`src/rtl/min_weight_pkg.sv`:
```
// Shared types for the minimum-weight solution selector.
package min_weight_pkg;

  // Controller states: gather solution beats, then hold the result for the consumer.
  typedef enum logic {
    STATE__COLLECT = 1'b0,
    STATE__RESULT  = 1'b1
  } state_t;

endpackage

```
`src/rtl/axi_stream_if.sv`:
```
// Minimal AXI-stream bundle carrying data, valid, ready and last.
interface axi_stream_if #(
  parameter int DATA_WIDTH = 8
);
  logic [DATA_WIDTH-1:0] tdata;
  logic                  tvalid;
  logic                  tready;
  logic                  tlast;

  modport master (output tdata, output tvalid, output tlast, input tready);
  modport slave  (input tdata, input tvalid, input tlast, output tready);
endinterface

```
`src/rtl/popcount.sv`:
```
// Counts set bits among the lowest n positions of data.
module popcount #(
  parameter int MAX_N = 8,
  parameter int CNT_W = $clog2(MAX_N + 1)
) (
  input  logic [MAX_N-1:0] data,
  input  logic [CNT_W-1:0] n,
  output logic [CNT_W-1:0] count
);

  // Sum only the bits that fall below the requested length.
  always_comb begin
    count = '0;
    for (int i = 0; i < MAX_N; i++) begin
      if (CNT_W'(i) < n) begin
        count = count + CNT_W'(data[i]);
      end
    end
  end

endmodule

```
`src/rtl/min_weight_select.sv`:
```
// Consumes a stream of GF(2) solution vectors and reports the lightest one
// of each set, together with its weight and the number of solutions seen.
module min_weight_select
  import min_weight_pkg::*;
#(
  parameter int MAX_VARS       = 16,
  parameter int AXI_DATA_WIDTH = 8,
  parameter int SOL_CNT_W      = 16,
  parameter int MAX_VARS_W     = (MAX_VARS <= 1) ? 1 : $clog2(MAX_VARS + 1)
) (
  input  logic                  clk,
  input  logic                  rst_n,
  input  logic [MAX_VARS_W-1:0] vars,
  axi_stream_if.slave           solution_stream,
  output logic                  result_valid,
  input  logic                  result_ready,
  output logic [MAX_VARS_W-1:0] min_weight,
  output logic [MAX_VARS-1:0]   min_solution,
  output logic [SOL_CNT_W-1:0]  solution_count,
  output logic                  framing_error
);

  localparam int PC_W = $clog2(AXI_DATA_WIDTH + 1);

  state_t                  state, state_next;
  logic                    tready;
  logic [MAX_VARS_W-1:0]   beats;
  logic [MAX_VARS_W-1:0]   beat_idx;
  logic [31:0]             base_bits;
  logic [31:0]             rem_bits;
  logic [PC_W-1:0]         beat_n;
  logic [PC_W-1:0]         beat_count;
  logic [AXI_DATA_WIDTH-1:0] beat_masked;
  logic [MAX_VARS-1:0]     asm_vec;
  logic [MAX_VARS-1:0]     cand_vec;
  logic [MAX_VARS_W-1:0]   weight_acc;
  logic [MAX_VARS_W-1:0]   cand_weight;
  logic                    accept;
  logic                    last_beat;
  logic                    sol_end;
  logic                    handshake;

  assign solution_stream.tready = tready;

  // Beats per solution and number of meaningful bits in the current beat.
  always_comb begin
    beats = MAX_VARS_W'(1);
    if (vars != '0) begin
      beats = MAX_VARS_W'((32'(vars) + 32'(AXI_DATA_WIDTH) - 32'd1) / 32'(AXI_DATA_WIDTH));
    end
    base_bits = 32'(beat_idx) * 32'(AXI_DATA_WIDTH);
    rem_bits  = 32'd0;
    if (32'(vars) > base_bits) begin
      rem_bits = 32'(vars) - base_bits;
    end
    beat_n = (rem_bits >= 32'(AXI_DATA_WIDTH)) ? PC_W'(AXI_DATA_WIDTH) : PC_W'(rem_bits);
  end

  // Bits at or beyond the vector length are forced to zero before use.
  for (genvar gi = 0; gi < AXI_DATA_WIDTH; gi++) begin : g_mask
    assign beat_masked[gi] = solution_stream.tdata[gi] & (PC_W'(gi) < beat_n);
  end

  popcount #(
    .MAX_N (AXI_DATA_WIDTH),
    .CNT_W (PC_W)
  ) u_popcount (
    .data  (beat_masked),
    .n     (beat_n),
    .count (beat_count)
  );

  // Candidate vector: assembled slices with the current beat merged at its slot.
  for (genvar gi = 0; gi < MAX_VARS; gi++) begin : g_cand
    localparam int SLICE  = gi / AXI_DATA_WIDTH;
    localparam int OFFSET = gi % AXI_DATA_WIDTH;
    assign cand_vec[gi] = (beat_idx == MAX_VARS_W'(SLICE)) ? beat_masked[OFFSET] : asm_vec[gi];
  end

  assign cand_weight = weight_acc + MAX_VARS_W'(beat_count);
  assign accept      = tready && solution_stream.tvalid;
  assign last_beat   = (beat_idx == beats - MAX_VARS_W'(1));
  assign sol_end     = accept && (last_beat || solution_stream.tlast);
  assign handshake   = result_valid && result_ready;

  // State register.
  always_ff @(posedge clk or negedge rst_n) begin
    if (!rst_n) begin
      state <= STATE__COLLECT;
    end else begin
      state <= state_next;
    end
  end

  // Next-state and handshake outputs; tready depends on state alone.
  always_comb begin
    state_next   = state;
    tready       = 1'b0;
    result_valid = 1'b0;
    case (state)
      STATE__COLLECT: begin
        tready = 1'b1;
        if (solution_stream.tvalid && solution_stream.tlast) begin
          state_next = STATE__RESULT;
        end
      end
      STATE__RESULT: begin
        result_valid = 1'b1;
        if (result_ready) begin
          state_next = STATE__COLLECT;
        end
      end
      default: state_next = STATE__COLLECT;
    endcase
  end

  // Accumulate beats, keep the lightest solution, clear on result handoff.
  always_ff @(posedge clk or negedge rst_n) begin
    if (!rst_n) begin
      beat_idx       <= '0;
      weight_acc     <= '0;
      asm_vec        <= '0;
      min_weight     <= '0;
      min_solution   <= '0;
      solution_count <= '0;
      framing_error  <= 1'b0;
    end else if (handshake) begin
      beat_idx       <= '0;
      min_weight     <= '0;
      min_solution   <= '0;
      solution_count <= '0;
      framing_error  <= 1'b0;
    end else if (accept) begin
      if (sol_end) begin
        beat_idx   <= '0;
        weight_acc <= '0;
        asm_vec    <= '0;
        // Solution count is zero only before the first solution of a set.
        if ((solution_count == '0) || (cand_weight < min_weight)) begin
          min_weight   <= cand_weight;
          min_solution <= cand_vec;
        end
        if (solution_count != '1) begin
          solution_count <= solution_count + SOL_CNT_W'(1);
        end
        if (solution_stream.tlast && !last_beat) begin
          framing_error <= 1'b1;
        end
      end else begin
        beat_idx   <= beat_idx + MAX_VARS_W'(1);
        weight_acc <= cand_weight;
        asm_vec    <= cand_vec;
      end
    end
  end

endmodule

```
`src/flat_wrapper.sv`:
```
// flat-port wrapper written by rule: the top's interface ports become plain ports
module min_weight_select_flat import min_weight_pkg::*;
#(
  parameter int MAX_VARS       = 16,
  parameter int AXI_DATA_WIDTH = 8,
  parameter int SOL_CNT_W      = 16,
  parameter int MAX_VARS_W     = (MAX_VARS <= 1) ? 1 : $clog2(MAX_VARS + 1)
)
  (clk, rst_n, vars, result_valid, result_ready, min_weight, min_solution, solution_count, framing_error, solution_stream_tdata, solution_stream_tvalid, solution_stream_tlast, solution_stream_tready);
  axi_stream_if solution_stream_i ();
  input  logic clk;
  input  logic rst_n;
  input  logic [MAX_VARS_W-1:0] vars;
  output logic result_valid;
  input  logic result_ready;
  output logic [MAX_VARS_W-1:0] min_weight;
  output logic [MAX_VARS-1:0] min_solution;
  output logic [SOL_CNT_W-1:0] solution_count;
  output logic framing_error;
  input wire logic [$bits(solution_stream_i.tdata)-1:0] solution_stream_tdata;
  input wire logic [$bits(solution_stream_i.tvalid)-1:0] solution_stream_tvalid;
  input wire logic [$bits(solution_stream_i.tlast)-1:0] solution_stream_tlast;
  output wire logic [$bits(solution_stream_i.tready)-1:0] solution_stream_tready;
  assign solution_stream_i.tdata = solution_stream_tdata;
  assign solution_stream_i.tvalid = solution_stream_tvalid;
  assign solution_stream_i.tlast = solution_stream_tlast;
  assign solution_stream_tready = solution_stream_i.tready;
  min_weight_select #(.MAX_VARS(MAX_VARS), .AXI_DATA_WIDTH(AXI_DATA_WIDTH), .SOL_CNT_W(SOL_CNT_W), .MAX_VARS_W(MAX_VARS_W)) u_core (.clk(clk), .rst_n(rst_n), .vars(vars), .solution_stream(solution_stream_i), .result_valid(result_valid), .result_ready(result_ready), .min_weight(min_weight), .min_solution(min_solution), .solution_count(solution_count), .framing_error(framing_error));
endmodule
```
`config.mk`:
```
export PLATFORM = asap7
export DESIGN_NAME = min_weight_select_flat
export DESIGN_NICKNAME = d
export VERILOG_FILES = /design/src/rtl/min_weight_pkg.sv /design/src/rtl/axi_stream_if.sv /design/src/rtl/popcount.sv /design/src/rtl/min_weight_select.sv /design/src/flat_wrapper.sv
export SDC_FILE = /design/constraint.sdc
export NUM_CORES = 1
export LEC_CHECK = 0
export ABC_AREA = 0
export BUFFER_PORTS_ARGS = -buffer_cell BUFx2_ASAP7_75t_R
export CELL_PAD_IN_SITES_DETAIL_PLACEMENT = 1
export CELL_PAD_IN_SITES_GLOBAL_PLACEMENT = 1
export CORE_UTILIZATION = 35
export CORNER = TC
export CTS_BUF_LIST = BUFx4_ASAP7_75t_R
export DETAILED_ROUTE_END_ITERATION = 8
export PLACE_DENSITY = 0.63
export SETUP_SLACK_MARGIN = 15.0
export SYNTH_ARGS = -nofsm -noshare
export SYNTH_HDL_FRONTEND = slang
export SYNTH_SLANG_ARGS = --single-unit
```
`constraint.sdc`:
```
# times in ps, capacitances in fF
create_clock -name clk -period 2940 [get_ports clk]
set_input_delay 735 -clock clk [delete_from_list [all_inputs] [get_ports clk]]
set_output_delay 735 -clock clk [all_outputs]
set_load 2 [all_outputs]
```
# --- After elaboration in Yosys (flattened, before gate mapping) ---
# Cells that the tools add are included.
op_classes:
  add_sub_neg: 14
  n_mul: 0
  n_div: 0
  magnitude_cmp: 11
  eq_ne: 3
  n_shift: 0
  mux: 53
  bitwise: 10
  reduce_logical: 20
op_table:
  columns: ["op", "count"]
  rows:
  - ["$mux 16", 9]
  - ["$mux 5", 9]
  - ["$ge 32x4->1 const B", 1]
  - ["$mux 32", 1]
  - ["$mux 4", 8]
  - ["$add 4x1->4", 7]
  - ["$mux 1", 25]
  - ["$add 16x1->16 const B", 1]
  - ["$logic_not 16->1", 1]
  - ["$lt 3x4->1 const A", 4]
  - ["$ne 16x16->1 const B", 1]
  - ["$reduce_bool 2->1", 5]
  - ["$reduce_and 3->1", 3]
  - ["$sub 5x8->9", 1]
  - ["$and 1x1->1", 8]
  - ["$gt 5x8->1", 1]
  - ["$lt 1x4->1 const A", 2]
  - ["$lt 2x4->1 const A", 2]
  - ["$sub 8x1->8 const B", 1]
  - ["$add 5x4->6 const B", 1]
  - ["$add 5x1->5 const B", 1]
  - ["$add 5x4->5", 1]
  - ["$eq 5x1->1 const B", 1]
  - ["$eq 5x5->1", 1]
  - ["10 further kinds", 16]
word_totals:
  regBits: 65
  latch_bits: 0
  ram_bits: 0
  mem_bits_ro: 0
  out_inout_bits: 40
  memories: 0

# --- Longest topological paths before layout ---
# Gate-level depths: netlist of run 1.
logic_depth:
  ltp_word: 28
  mapped_depth: 25
  ltp_nobuf: 21

# --- Modules after synthesis ---
# A second synthesis of run 1 with hierarchy kept.
unflattened:
  cells_unflattened: 460
  hier_area_um2: 61.980
by_module_without_submodules:
  columns: ["module", "instances", "cells_per_inst", "area_per_inst_um2", "seq_area_each_um2"]
  rows:
  - ["min_weight_select", 1, 423, 57.664, 24.640]
  - ["popcount", 1, 37, 4.316, 0.000]

# --- Worst setup path before layout of run 1 ---
# OpenSTA, ideal clock, no wires.
synth_timing:
  kind: "input-to-reg"
  start: "in vars[3]"
  end: "reg u_core.min_weight[0]"
  setup_time_ps: 26.0
  arrival_ps: 1514.7
  t_required_ps: 2914.0
  slack_ps: 1399.3
  stages: 25
  path_cell_list: "BUFx3 -> AOI211x1 -> NOR3x1 -> BUFx3 -> OA211x2 -> BUFx2 -> FAx1 -> INVx1 -> AO21x1 -> OA211x2 -> BUFx4f -> OA21x2 -> OR3x1 -> NAND3x1 -> FAx1 -> INVx1 -> FAx1 -> INVx1 -> FAx1 -> OA22x2 -> AO222x2 -> AO22x1 -> BUFx2 -> AO21x1 -> AOI21x1"
synth_via:
  elab_chain_len: 26
synth_lines:
  columns: ["item", "line", "rtl"]
  rows:
  - ["from (decl)", "flat_wrapper.sv:13", "input logic [MAX_VARS_W-1:0] vars;"]
  - ["$sub 5x8->9 / $gt 5x8->1 (equally long branches)", "min_weight_select.sv:54, min_weight_select.sv:53", null]
  - ["$mux 32", "min_weight_select.sv:53", "if (32'(vars) > base_bits) begin"]
  - ["$ge 32x4->1", "min_weight_select.sv:56", "beat_n = (rem_bits >= 32'(AXI_DATA_WIDTH)) ? PC_W'(AXI_DATA_WIDTH) : PC_W'(rem_bits);"]
  - ["$mux 4", "min_weight_select.sv:56", null]
  - ["$lt 1x4->1", "popcount.sv:15, min_weight_select.sv:61", null]
  - ["$and 1x1->1", "min_weight_select.sv:61", "assign beat_masked[gi] = solution_stream.tdata[gi] & (PC_W'(gi) < beat_n);"]
  - ["$mux 1", "popcount.sv:15", "if (CNT_W'(i) < n) begin"]
  - ["$add 4x1->4", "popcount.sv:16", "count = count + CNT_W'(data[i]);"]
  - ["[... 10 more ...]", null, null]
  - ["$mux 4", "popcount.sv:15", null]
  - ["$add 4x1->4", "popcount.sv:16", null]
  - ["$mux 4", "popcount.sv:15", null]
  - ["$add 5x4->5", "min_weight_select.sv:80", "assign cand_weight = weight_acc + MAX_VARS_W'(beat_count);"]
  - ["$lt 5x5->1 / $mux 5 (equally long branches)", "min_weight_select.sv:139", "if ((solution_count == '0) || (cand_weight < min_weight)) begin"]
  - ["$logic_or 1x1->1 / $mux 5 (equally long branches)", "min_weight_select.sv:139, min_weight_select.sv:134", null]
  - ["$reduce_bool 2->1 (no line) / $mux 5 (equally long branches)", null, null]
  - ["$reduce_and 3->1 (no line) / $mux 5 (equally long branches)", null, null]
  - ["to (signal assigned)", "min_weight_select.sv:140", "min_weight <= cand_weight;"]
  - ["to (decl)", "min_weight_select.sv:17", "output logic [MAX_VARS_W-1:0] min_weight,"]
# Parallel ways exist; a longest one is shown, timed or not. The select of a mux whose other input is x is not followed.
# A chain may end at the register's enable or synchronous reset.

# --- Worst setup path in the final report of run 1 ---
layout_timing:
  start: "in vars[4]"
  end: "reg u_core.min_solution[1]"
layout_via:
  elab_chain_len: 26
layout_lines:
  columns: ["item", "line", "rtl"]
  rows:
  - ["$sub 5x8->9 / $gt 5x8->1 (equally long branches)", "min_weight_select.sv:54, min_weight_select.sv:53", null]
  - ["$mux 32", "min_weight_select.sv:53", null]
  - ["$ge 32x4->1", "min_weight_select.sv:56", null]
  - ["$mux 4", "min_weight_select.sv:56", null]
  - ["$lt 1x4->1", "popcount.sv:15, min_weight_select.sv:61", null]
  - ["$and 1x1->1", "min_weight_select.sv:61", null]
  - ["$mux 1", "popcount.sv:15", null]
  - ["$add 4x1->4", "popcount.sv:16", null]
  - ["[... 10 more ...]", null, null]
  - ["$mux 4", "popcount.sv:15", null]
  - ["$add 4x1->4", "popcount.sv:16", null]
  - ["$mux 4", "popcount.sv:15", null]
  - ["$add 5x4->5", "min_weight_select.sv:80", null]
  - ["$lt 5x5->1", "min_weight_select.sv:139", null]
  - ["$logic_or 1x1->1", "min_weight_select.sv:139", null]
  - ["$reduce_bool 2->1 (no line)", null, null]
  - ["$reduce_and 3->1 (no line)", null, null]
  - ["to (signal assigned)", "min_weight_select.sv:141", "min_solution <= cand_vec;"]
  - ["to (decl)", "min_weight_select.sv:18", "output logic [MAX_VARS-1:0] min_solution,"]
# Parallel ways exist; a longest one is shown, timed or not. The select of a mux whose other input is x is not followed.

==> qor.csv, run 1 <==
metric,value,unit
share of cells above drive strength 1,29.7,%
chip width,15.5,µm
core box area,177,µm²
"commonest non-fill, non-tap cell in the layout",INVx1,
Tightest Pin Transition,229,ps
Worst-path clk slew,21,ps
CTS tree,built,
dpl ws,1229,ps
dpl cells,655,
Yosys warning total,1,
Vias/cell,7.03,
Total GRT Usage,7.12,%
post-synthesis simple-gate area fraction,18.1,%
post-route antenna net violation count,0,
Initial Util,35.7,%
die area,239,µm²
IO Pins,58,
kind of critical path,in -> reg,
I/O Buffers,57,
Internal Power,0.0000715,W
register share of total power,28.1,%
Startpoint Class,input port,
"delay-heaviest family, CP",compound AO/OA/AOI/OAI gates,
global route overflow,0,
status,finished clean,
Sw Ratio,43.7,%
fin crit share,55.9,%
Rows,49,
Mapped Area,63.3,µm²
routed vias,4712,
CP Max Fanout,23,
Area Growth Syn to Fin,14.2,%
largest net degree at the start of global routing,66,
Final Slew Violations,0,
"commonest cells after routing, fill and taps aside","INVx1, DFFASRHQNx1, TIEHIx1, BUFx2, AO21x1",
Hold Fails Final Rpt,0,
CP required,2983,ps
CTS Buf Count,9,
final setup TNS,0,ps
drt pass-1 iters,4,
xor/xnor share of the synthesized area,2.53,%
"Seq/Total Area, Yosys",38.9,%
first-pass GRT wire length,2.22,mm
max cap viols,0,
# hold bufs at CTS,0,
# DRC,0,
Most Frequent Cell on Critical Path,FAx1,
FMAX,0.609,GHz
Final Setup Violations,0,
CTS max path bufs,2,
number of global-route vias before repair,4436,
#FFs+latches synth,65,
CP arrival,1686,ps
fill cell count,1117,
clock latency on the worst-skew pair,63,ps
Syn Area/Cell,0.137,µm²
Yosys cell types,41,
CP cell instances,BUFx2 -> AOI211x1 -> NOR3x1 -> OA211x2 -> FAx1 -> INVx1 -> AO21x1 -> AOI211x1 -> OA21x2 -> OR3x1 -> NAND3x1 -> FAx1 -> INVx1 -> FAx1 -> INVx1 -> FAx1 -> OA22x2 -> AO222x2 -> AO22x1 -> AOI21x1 -> OA21x2,
DR WL/cell,2.04,µm
clk_skew,5.02,ps
Die Ht,15.5,µm
initial DRC count,158,
drt total wl,1.37,mm
Power per Cell Area,1760,nW/µm²
share of total power in combinational logic,59.3,%
Tmin final,1643,ps
RSZ-0062 raised after global routing,no,
maximum VDD drop,0.000376,V
Final #Nets,590,
share of total power in the clock network,12.5,%
Antenna diodes,0,
CP Buf/Inv Count,4,
post-CTS sizing,0,
Compound-Gate Fraction of Synth Area,29.8,%
gpl congestion,0.537,
cells after synthesis,463,
CTS Root Cell,BUFx4,
Critical Path End Type,flop,
Worst slew margin,28.4,%
sw power,0.0000556,W
DP HPWL,1.02,mm
H-tree depth,3,
Leakage,47.8,nW
# clock sinks,65,
CP max-delay cell,AOI21x1,
"slowest stage delay, CP",96,ps
fraction of the mapped netlist area in adder cells,1.70,%
largest family of logic cells by synthesized area,compound AO/OA/AOI/OAI gates,
Hold Path Class,reg -> reg,
final setup margin,1297,ps
"Cell Count, Final, Fillers Out",670,
setup bufs post-CTS,0,
==> registers in the layout, indices dropped and copies added (netlist names) <==
| signal | count |
|---|---|
| u_core.state | 1 |
| u_core.min_solution | 16 |
| u_core.asm_vec | 16 |
| u_core.framing_error | 1 |
| u_core.solution_count | 16 |
| u_core.beat_idx | 5 |
| u_core.min_weight | 5 |
| u_core.weight_acc | 5 |
==> cells by family after synthesis <==
| family | count (synthesis) |
|---|---|
| adder cells (fa/ha/maj) | 6 |
| AO/OA/AOI/OAI | 158 |
| AND/OR/NAND/NOR | 118 |
| buffers and inverters | 105 |
| XOR/XNOR | 10 |
| flip-flops | 65 |
| other | 1 |
==> final cells by class <==
type / count / area, µm² / area share (%)
clock buffer: 10 / 1.02 / 1.41
timing repair buffer: 59 / 4.33 / 5.99
sequential: 65 / 24.6 / 34.1
tap: 98 / 2.86 / 3.95
clock inverter: 5 / 0.321 / 0.444
inverter: 76 / 3.32 / 4.60
multi-input combinational: 292 / 33.0 / 45.6
tie: 65 / 2.84 / 3.93
==> metrics by stage <==
| stage | area (µm²) | utilization, % | hold slack [ps] | total power [W] |
|---|---|---|---|---|
| floorplan | 66.1 | - | 56.2 | 0.000101 |
| global placement | 71.0 | 40.1 | 58.0 | 0.000111 |
| detailed placement | 71.0 | 40.1 | 60.5 | 0.000112 |
| CTS | 72.3 | 40.8 | 60.1 | 0.000128 |
| global route | 72.3 | 40.8 | 60.9 | 0.000133 |
| finish | 72.3 | 40.8 | 59.5 | 0.000127 |
==> final timing paths <==
path,from,to,slack [ps],depth (start not counted)
max in group asynchronous,rst_n,u_core.min_solution[1],2167,2
max reg2reg,u_core.beat_idx[0],u_core.min_solution[1],1882,20
min,u_core.framing_error,u_core.framing_error,60,1
min reg2reg,u_core.framing_error,u_core.framing_error,60,1
min in group asynchronous,rst_n,u_core.beat_idx[1],712,2
max,vars[4],u_core.min_solution[1],1297,21
==> worst register-to-register path, stage delays in order, from the launching register on <==
cell and delay, ps:
DFFASRHQNx1 102, AOI211x1 41, NOR3x1 56, OA211x2 71, FAx1 79, INVx1 51, AO21x1 29, AOI211x1 43
OA21x2 45, OR3x1 42, NAND3x1 28, FAx1 21, INVx1 17, FAx1 19, INVx1 20, FAx1 75
OA22x2 43, AO222x2 41, AO22x1 72, AOI21x1 98, OA21x2 46
==> per-layer routing <==
metal	global-route usage, %	vias up	routed length (µm)
M6	0	0	0
M4	1.86	39	75
M3	13.8	199	657
M2	17.2	2689	597
M1	-	1785	-
M5	1.95	0	35
M7	0	-	0
==> Yosys cell counts <==
master       number  share of area, %
BUFx3             7              0.97
NAND2x1          10               1.4
OR2x2             7              0.97
AO21x1           33               4.6
OA31x2            4               1.4
BUFx6f            1              0.23
OA21x2           30               4.8
NAND3x1           4               1.0
DFFASRHQNx1      65                39
FAx1              4               1.3
INVx1            76               5.2
AO22x1            8               1.7
AOI21x1           6               1.1
TIEHIx1           1             0.069
AND4x1            6              0.97
AO31x2            2              0.74
AO222x2           1              0.28
NOR2x1            7              0.97
MAJx2             2              0.41
OA22x2            1              0.23
AND2x2           29               4.0
OAI21x1          19               3.5
OR4x2             1              0.18
BUFx4f            1              0.18
NOR3x1            5               1.3
AOI211x1          4               1.1
XNOR2x2           7               1.8
XOR2x2            3              0.76
OAI22x1           3              0.69
AO21x2            2              0.32
AO221x1          21               4.8
AND3x1           13               1.8
OR5x1             2              0.37
AOI221x1          1              0.32
OR4x1             6              0.97
AO32x1           17               3.1
BUFx2            20               2.3
AND5x1            6               1.1
OA211x2           6               1.1
AND3x2            1              0.16
OR3x1            21               2.9
==> power groups by stage <==
stage | Sequential, W | Combinational [W] | Clock (W)
after floorplan | 0.0000352 | 0.0000659 | 0
after global placement | 0.0000363 | 0.0000747 | 0
after detailed placement | 0.0000364 | 0.0000759 | 0
after CTS | 0.0000358 | 0.0000760 | 0.0000164
after global routing | 0.0000362 | 0.0000799 | 0.0000172
final | 0.0000358 | 0.0000754 | 0.0000159
(Power assumes the default switching activity.)
==> run 2, diff against run 1 <==
--- a/config.mk
+++ b/config.mk
@@ -13,7 +13,7 @@
 export CORNER = TC
 export CTS_BUF_LIST = BUFx4_ASAP7_75t_R
 export DETAILED_ROUTE_END_ITERATION = 8
-export PLACE_DENSITY = 0.63
+export PLACE_DENSITY = 0.66
 export SETUP_SLACK_MARGIN = 15.0
 export SYNTH_ARGS = -nofsm -noshare
 export SYNTH_HDL_FRONTEND = slang
==> constraint.sdc (replaced) <==
# times in ps, capacitances in fF
create_clock -name clk -period 1326 [get_ports clk]
set_input_delay 331.5 -clock clk [delete_from_list [all_inputs] [get_ports clk]]
set_output_delay 331.5 -clock clk [all_outputs]
set_load 2 [all_outputs]
==> run 2 against run 1 <==
Effect of this change: sequential share of layout area about the same; via count fell by 1.1%; die area stayed put; design area is 0.12% higher; first-iteration DRC count grew 7.6%; routed wire length fell by 0.37%; total power up 120%; worst hold slack worse by 0.97 ps; critical endpoint is now u_core.min_solution[2]; largest cell class unchanged.
==> qor.csv, run 2 (synthesis results as in run 1) <==
metric,value,unit,change
Tightest Pin Transition,223,ps,-5.97 ps
I/O Buffers,57,,unchanged
Vias/cell,6.95,,-1.2%
post-route antenna net violation count,0,,unchanged
Worst slew margin,30.3,%,+1.9 points
status,finished clean,,
DR WL/cell,2.03,µm,-0.51%
CP arrival,1207,ps,-479 ps
Seq. cell area,24.6,µm²,unchanged
CP cell instances,BUFx2 -> AOI211x1 -> NOR3x1 -> OA211x2 -> FAx1 -> INVx1 -> AO21x1 -> AOI211x1 -> OA21x2 -> OR3x1 -> NAND3x1 -> FAx1 -> INVx1 -> FAx1 -> INVx1 -> FAx1 -> OA22x2 -> OA211x2 -> AOI21x1 -> OA21x2,,
number of global-route vias before repair,4406,,-0.68%
CP max-delay cell,FAx1,,
CTS tree,built,,
Antenna diodes,0,,unchanged
Final Setup Violations,0,,unchanged
H-tree depth,3,,unchanged
Multi-input gate area,33.0,µm²,unchanged
maximum VDD drop,0.000988,V,+160%
final setup margin,161,ps,-1136 ps
Critical Path End Type,flop,,
setup bufs post-CTS,0,,unchanged
CTS Root Cell,BUFx4,,
Leakage,47.9,nW,+0.25%
Die Ht,15.5,µm,unchanged
initial DRC count,170,,+7.6%
RSZ-0062 raised after global routing,no,,
CP required,1368,ps,-1614 ps
CTS max path bufs,2,,unchanged
fill cell count,1100,,-1.5%
post-CTS sizing,0,,unchanged
"commonest non-fill, non-tap cell in the layout",INVx1,,
IO Pins,58,,unchanged
final setup TNS,0,ps,unchanged
max cap viols,0,,unchanged
drt pass-1 iters,4,,unchanged
clk_skew,4.26,ps,-0.767 ps
"commonest cells after routing, fill and taps aside","INVx1, DFFASRHQNx1, TIEHIx1, BUFx2, AO21x1",,
global route overflow,0,,unchanged
Rows,49,,unchanged
first-pass GRT wire length,2.19,mm,-1.4%
# hold bufs at CTS,0,,unchanged
gpl congestion,0.530,,-1.4%
Startpoint Class,input port,,
Area Growth Syn to Fin,14.3,%,
Tmin final,1165,ps,
DP HPWL,1.02,mm,-0.31%
CP Max Fanout,23,,unchanged
biggest regs,"u_core.asm_vec (16), u_core.min_solution (16), u_core.solution_count (16)",,
kind of critical path,in -> reg,,
chip width,15.5,µm,unchanged
# DRC,0,,unchanged
area of placed instances,71.1,µm²,+0.12%
Final Slew Violations,0,,unchanged
PnR Total Power,0.000281,W,+120%
Hold Fails Final Rpt,0,,unchanged
Worst-path clk slew,20,ps,-2 ps
Total GRT Usage,7.02,%,-0.10 points
# clock sinks,65,,unchanged
core box area,177,µm²,unchanged
dpl ws,97.8,ps,-1131 ps
final instance area,72.4,µm²,+0.12%
routed vias,4661,,-1.1%
largest net degree at the start of global routing,66,,unchanged
Hold Path Class,reg -> reg,,
FMAX,0.859,GHz,
drt total wl,1.36,mm,-0.37%
CTS Buf Count,9,,unchanged
share of cells above drive strength 1,29.8,%,+0.12 points
Initial Util,35.7,%,unchanged
"slowest stage delay, CP",79,ps,-17 ps
Final #Nets,591,,+0.17%
Most Frequent Cell on Critical Path,FAx1,,
fin crit share,87.8,%,
Power per Cell Area,3880,nW/µm²,+120%
clock latency on the worst-skew pair,62,ps,about the same
die area,239,µm²,unchanged
run 2: area by class of cell:
type	count	area share (%)
clock inverters	5	0.443
inverters	76	4.59
repair buffers	60	6.10
well taps	98	3.95
multi-input cells	292	45.5
flip-flops and latches	65	34.0
clock buffers	10	1.41
tie cells	65	3.93
run 2: power breakdown:
part / switching [W] / internal (W) / total [W]
logic: 0.0000910 / 0.0000757 / 0.000167
clock network: 0.0000204 / 0.0000146 / 0.0000350
registers: 0.0000111 / 0.0000683 / 0.0000794
run 2: final timing paths:
kind / start / to / slack, ps / cells past startpoint
setup / recovery: vars[4] / u_core.min_solution[2] / 161 / 20
hold / removal: u_core.framing_error / u_core.framing_error / 59 / 1
setup reg to reg: u_core.beat_idx[0] / u_core.min_solution[2] / 344 / 19
hold reg to reg: u_core.framing_error / u_core.framing_error / 59 / 1
max in group asynchronous: rst_n / u_core.min_solution[2] / 954 / 2
min in group asynchronous: rst_n / u_core.beat_idx[2] / 315 / 2
run 2: per-layer routing:
metal	GRT usage (%)	wire (µm)	up-vias
M2	17.4	589	2626
M4	1.43	76	44
M5	2.58	46	0
M7	0	0	-
M6	0	0	0
M3	13.0	648	204
M1	-	-	1787
run 2: critical path, delay by kind of cell:
kind                       cells  cell delay, ps
AOI/OAI and AO/OA              9             434
adders and majority gates      4             192
and+or+nand+nor                3             125
buffers and inverters          4             114
run 2: through the flow:
stage	instances	utilization, %	hold WS (ps)
floorplan	527	-	56.2
global placement	656	40.1	58.0
detailed placement	656	40.1	59.4
CTS	671	40.9	58.9
global route	671	40.9	60.8
finish	671	40.9	58.6
==> run 3, diff against run 2 <==
--- a/config.mk
+++ b/config.mk
@@ -14,6 +14,7 @@
 export CTS_BUF_LIST = BUFx4_ASAP7_75t_R
 export DETAILED_ROUTE_END_ITERATION = 8
 export PLACE_DENSITY = 0.66
+export RECOVER_POWER = 25
 export SETUP_SLACK_MARGIN = 15.0
 export SYNTH_ARGS = -nofsm -noshare
 export SYNTH_HDL_FRONTEND = slang
==> run 3 against run 2 <==
Effect of this change: total power about the same; core utilization barely moved; clock skew about the same; cell count is the same; largest power group unchanged; clock power about the same; sequential cell count did not move; highest routed layer unchanged.
==> qor.csv, run 3 (synthesis results as in run 1) <==
metric,value,unit,change
number of global-route vias before repair,4406,,unchanged
post-route antenna net violation count,0,,unchanged
DR top layer,M5,,
share of total power in the clock network,12.5,%,about the same
Die Ht,15.5,µm,unchanged
Leakage,47.9,nW,about the same
chip width,15.5,µm,unchanged
setup bufs post-CTS,0,,unchanged
Area Growth Syn to Fin,14.3,%,about the same
drt total wl,1.36,mm,unchanged
final instance area,72.4,µm²,about the same
DP HPWL,1.02,mm,unchanged
gpl congestion,0.530,,unchanged
clk_skew,4.28,ps,+0.0284 ps
register share of total power,28.2,%,about the same
CP arrival,1206,ps,about the same
# hold bufs at CTS,0,,unchanged
Vias/cell,6.99,,+0.58%
sw power,0.000123,W,about the same
CTS max path bufs,2,,unchanged
final setup TNS,0,ps,unchanged
Final Setup Violations,0,,unchanged
Hold Fails Final Rpt,0,,unchanged
max cap viols,0,,unchanged
maximum VDD drop,0.000985,V,-0.31%
core box area,177,µm²,unchanged
DR WL/cell,2.03,µm,unchanged
fin crit share,87.7,%,about the same
Worst-path clk slew,20,ps,about the same
Initial Util,35.7,%,unchanged
M4 routed WL,75,µm,-1.3%
Total GRT Usage,7.02,%,unchanged
clock latency on the worst-skew pair,62,ps,about the same
die area,239,µm²,unchanged
status,finished clean,,
drt pass-1 iters,5,,+1
H-tree depth,3,,unchanged
# DRC,0,,unchanged
I/O Buffers,57,,unchanged
initial DRC count,192,,+13%
Antenna diodes,0,,unchanged
kind of critical path,in -> reg,,
routed vias,4688,,+0.58%
IO Pins,58,,unchanged
RSZ-0062 raised after global routing,no,,
CTS Root Cell,BUFx4,,
CTS Buf Count,9,,unchanged
Tightest Pin Transition,312,ps,+88.6 ps
CP required,1368,ps,about the same
"Cell Count, Final, Fillers Out",671,,unchanged
Rows,49,,unchanged
"commonest cells after routing, fill and taps aside","INVx1, DFFASRHQNx1, TIEHIx1, BUFx2, AO21x1",,
area of placed instances,71.1,µm²,unchanged
Internal Power,0.000159,W,about the same
CTS tree,built,,
share of cells above drive strength 1,29.8,%,unchanged
biggest regs,"u_core.asm_vec (16), u_core.min_solution (16), u_core.solution_count (16)",,
global route overflow,0,,unchanged
worst hold slack,58.5,ps,-0.0857 ps
Sw Ratio,43.6,%,about the same
post-CTS sizing,0,,unchanged
Worst slew margin,2.56,%,-28 points
Startpoint Class,input port,,
# clock sinks,65,,unchanged
FMAX,0.859,GHz,about the same
Hold Path Class,reg -> reg,,
M3 routed WL,644,µm,-0.62%
Power per Cell Area,3890,nW/µm²,about the same
Tmin final,1163,ps,-1.15 ps
first-pass GRT wire length,2.19,mm,unchanged
M2 wire length,595,µm,+1.0%
largest net degree at the start of global routing,66,,unchanged
fill cell count,1098,,-0.18%
Final Slew Violations,0,,unchanged
Critical Path End Type,flop,,
CP Max Fanout,23,,unchanged
Final #Nets,591,,unchanged
share of total power in combinational logic,59.3,%,about the same
dpl cells,656,,unchanged
"commonest non-fill, non-tap cell in the layout",INVx1,,
run 3: changes by cell type in the layout (fill, tap and decap cells not counted):
cell / before / now
BUFx2: 57 / 58
BUFx3: 3 / 2
run 3: power by group through the flow:
stage	sequential (W)	combinational, W	clock [W]
after global placement	0.0000804	0.000166	0
final	0.0000794	0.000167	0.0000351
after global routing	0.0000806	0.000176	0.0000382
after detailed placement	0.0000808	0.000168	0
after floorplan	0.0000781	0.000146	0
after CTS	0.0000794	0.000168	0.0000361
run 3: worst max-delay path, cell delays in order:
cell	delay (ps)
BUFx2	27
AOI211x1	25
NOR3x1	56
OA211x2	70
FAx1	79
INVx1	50
AO21x1	29
AOI211x1	42
OA21x2	44
OR3x1	41
NAND3x1	27
FAx1	21
INVx1	18
FAx1	19
INVx1	20
FAx1	73
OA22x2	42
OA211x2	63
AOI21x1	76
OA21x2	42
run 3: through the flow:
stage | total power (W) | worst slack, ps | utilization, %
after floorplan | 0.000224 | 189 | -
after global placement | 0.000246 | 114 | 40.1
after detailed placement | 0.000249 | 97.8 | 40.1
after CTS | 0.000284 | 165 | 40.9
after global routing | 0.000295 | 117 | 40.9
final | 0.000281 | 163 | 40.9
run 3: per-layer routing:
metal  vias up  GRT usage (%)
M7           -              0
M6           0              0
M5           0           2.58
M4          47           1.43
M3         215           13.0
M2        2639           17.4
M1        1787              -
run 3: area by class of cell:
class	instances	area (µm²)	area share (%)
clock inverter	5	0.321	0.443
tie	65	2.84	3.93
tap	98	2.86	3.95
timing repair buffer	60	4.40	6.08
inverter	76	3.32	4.59
clock buffer	10	1.02	1.41
multi-input combinational	292	33.0	45.6
sequential	65	24.6	34.0
run 3: path summary, 6_finish.rpt:
check | start | endpoint | slack [ps] | cells after the start
min in group asynchronous | rst_n | u_core.framing_error | 341 | 2
min | u_core.framing_error | u_core.framing_error | 58 | 1
max | vars[4] | u_core.min_solution[2] | 163 | 20
max reg2reg | u_core.beat_idx[0] | u_core.min_solution[2] | 345 | 19
max in group asynchronous | rst_n | u_core.min_solution[2] | 915 | 2
min reg2reg | u_core.framing_error | u_core.framing_error | 58 | 1
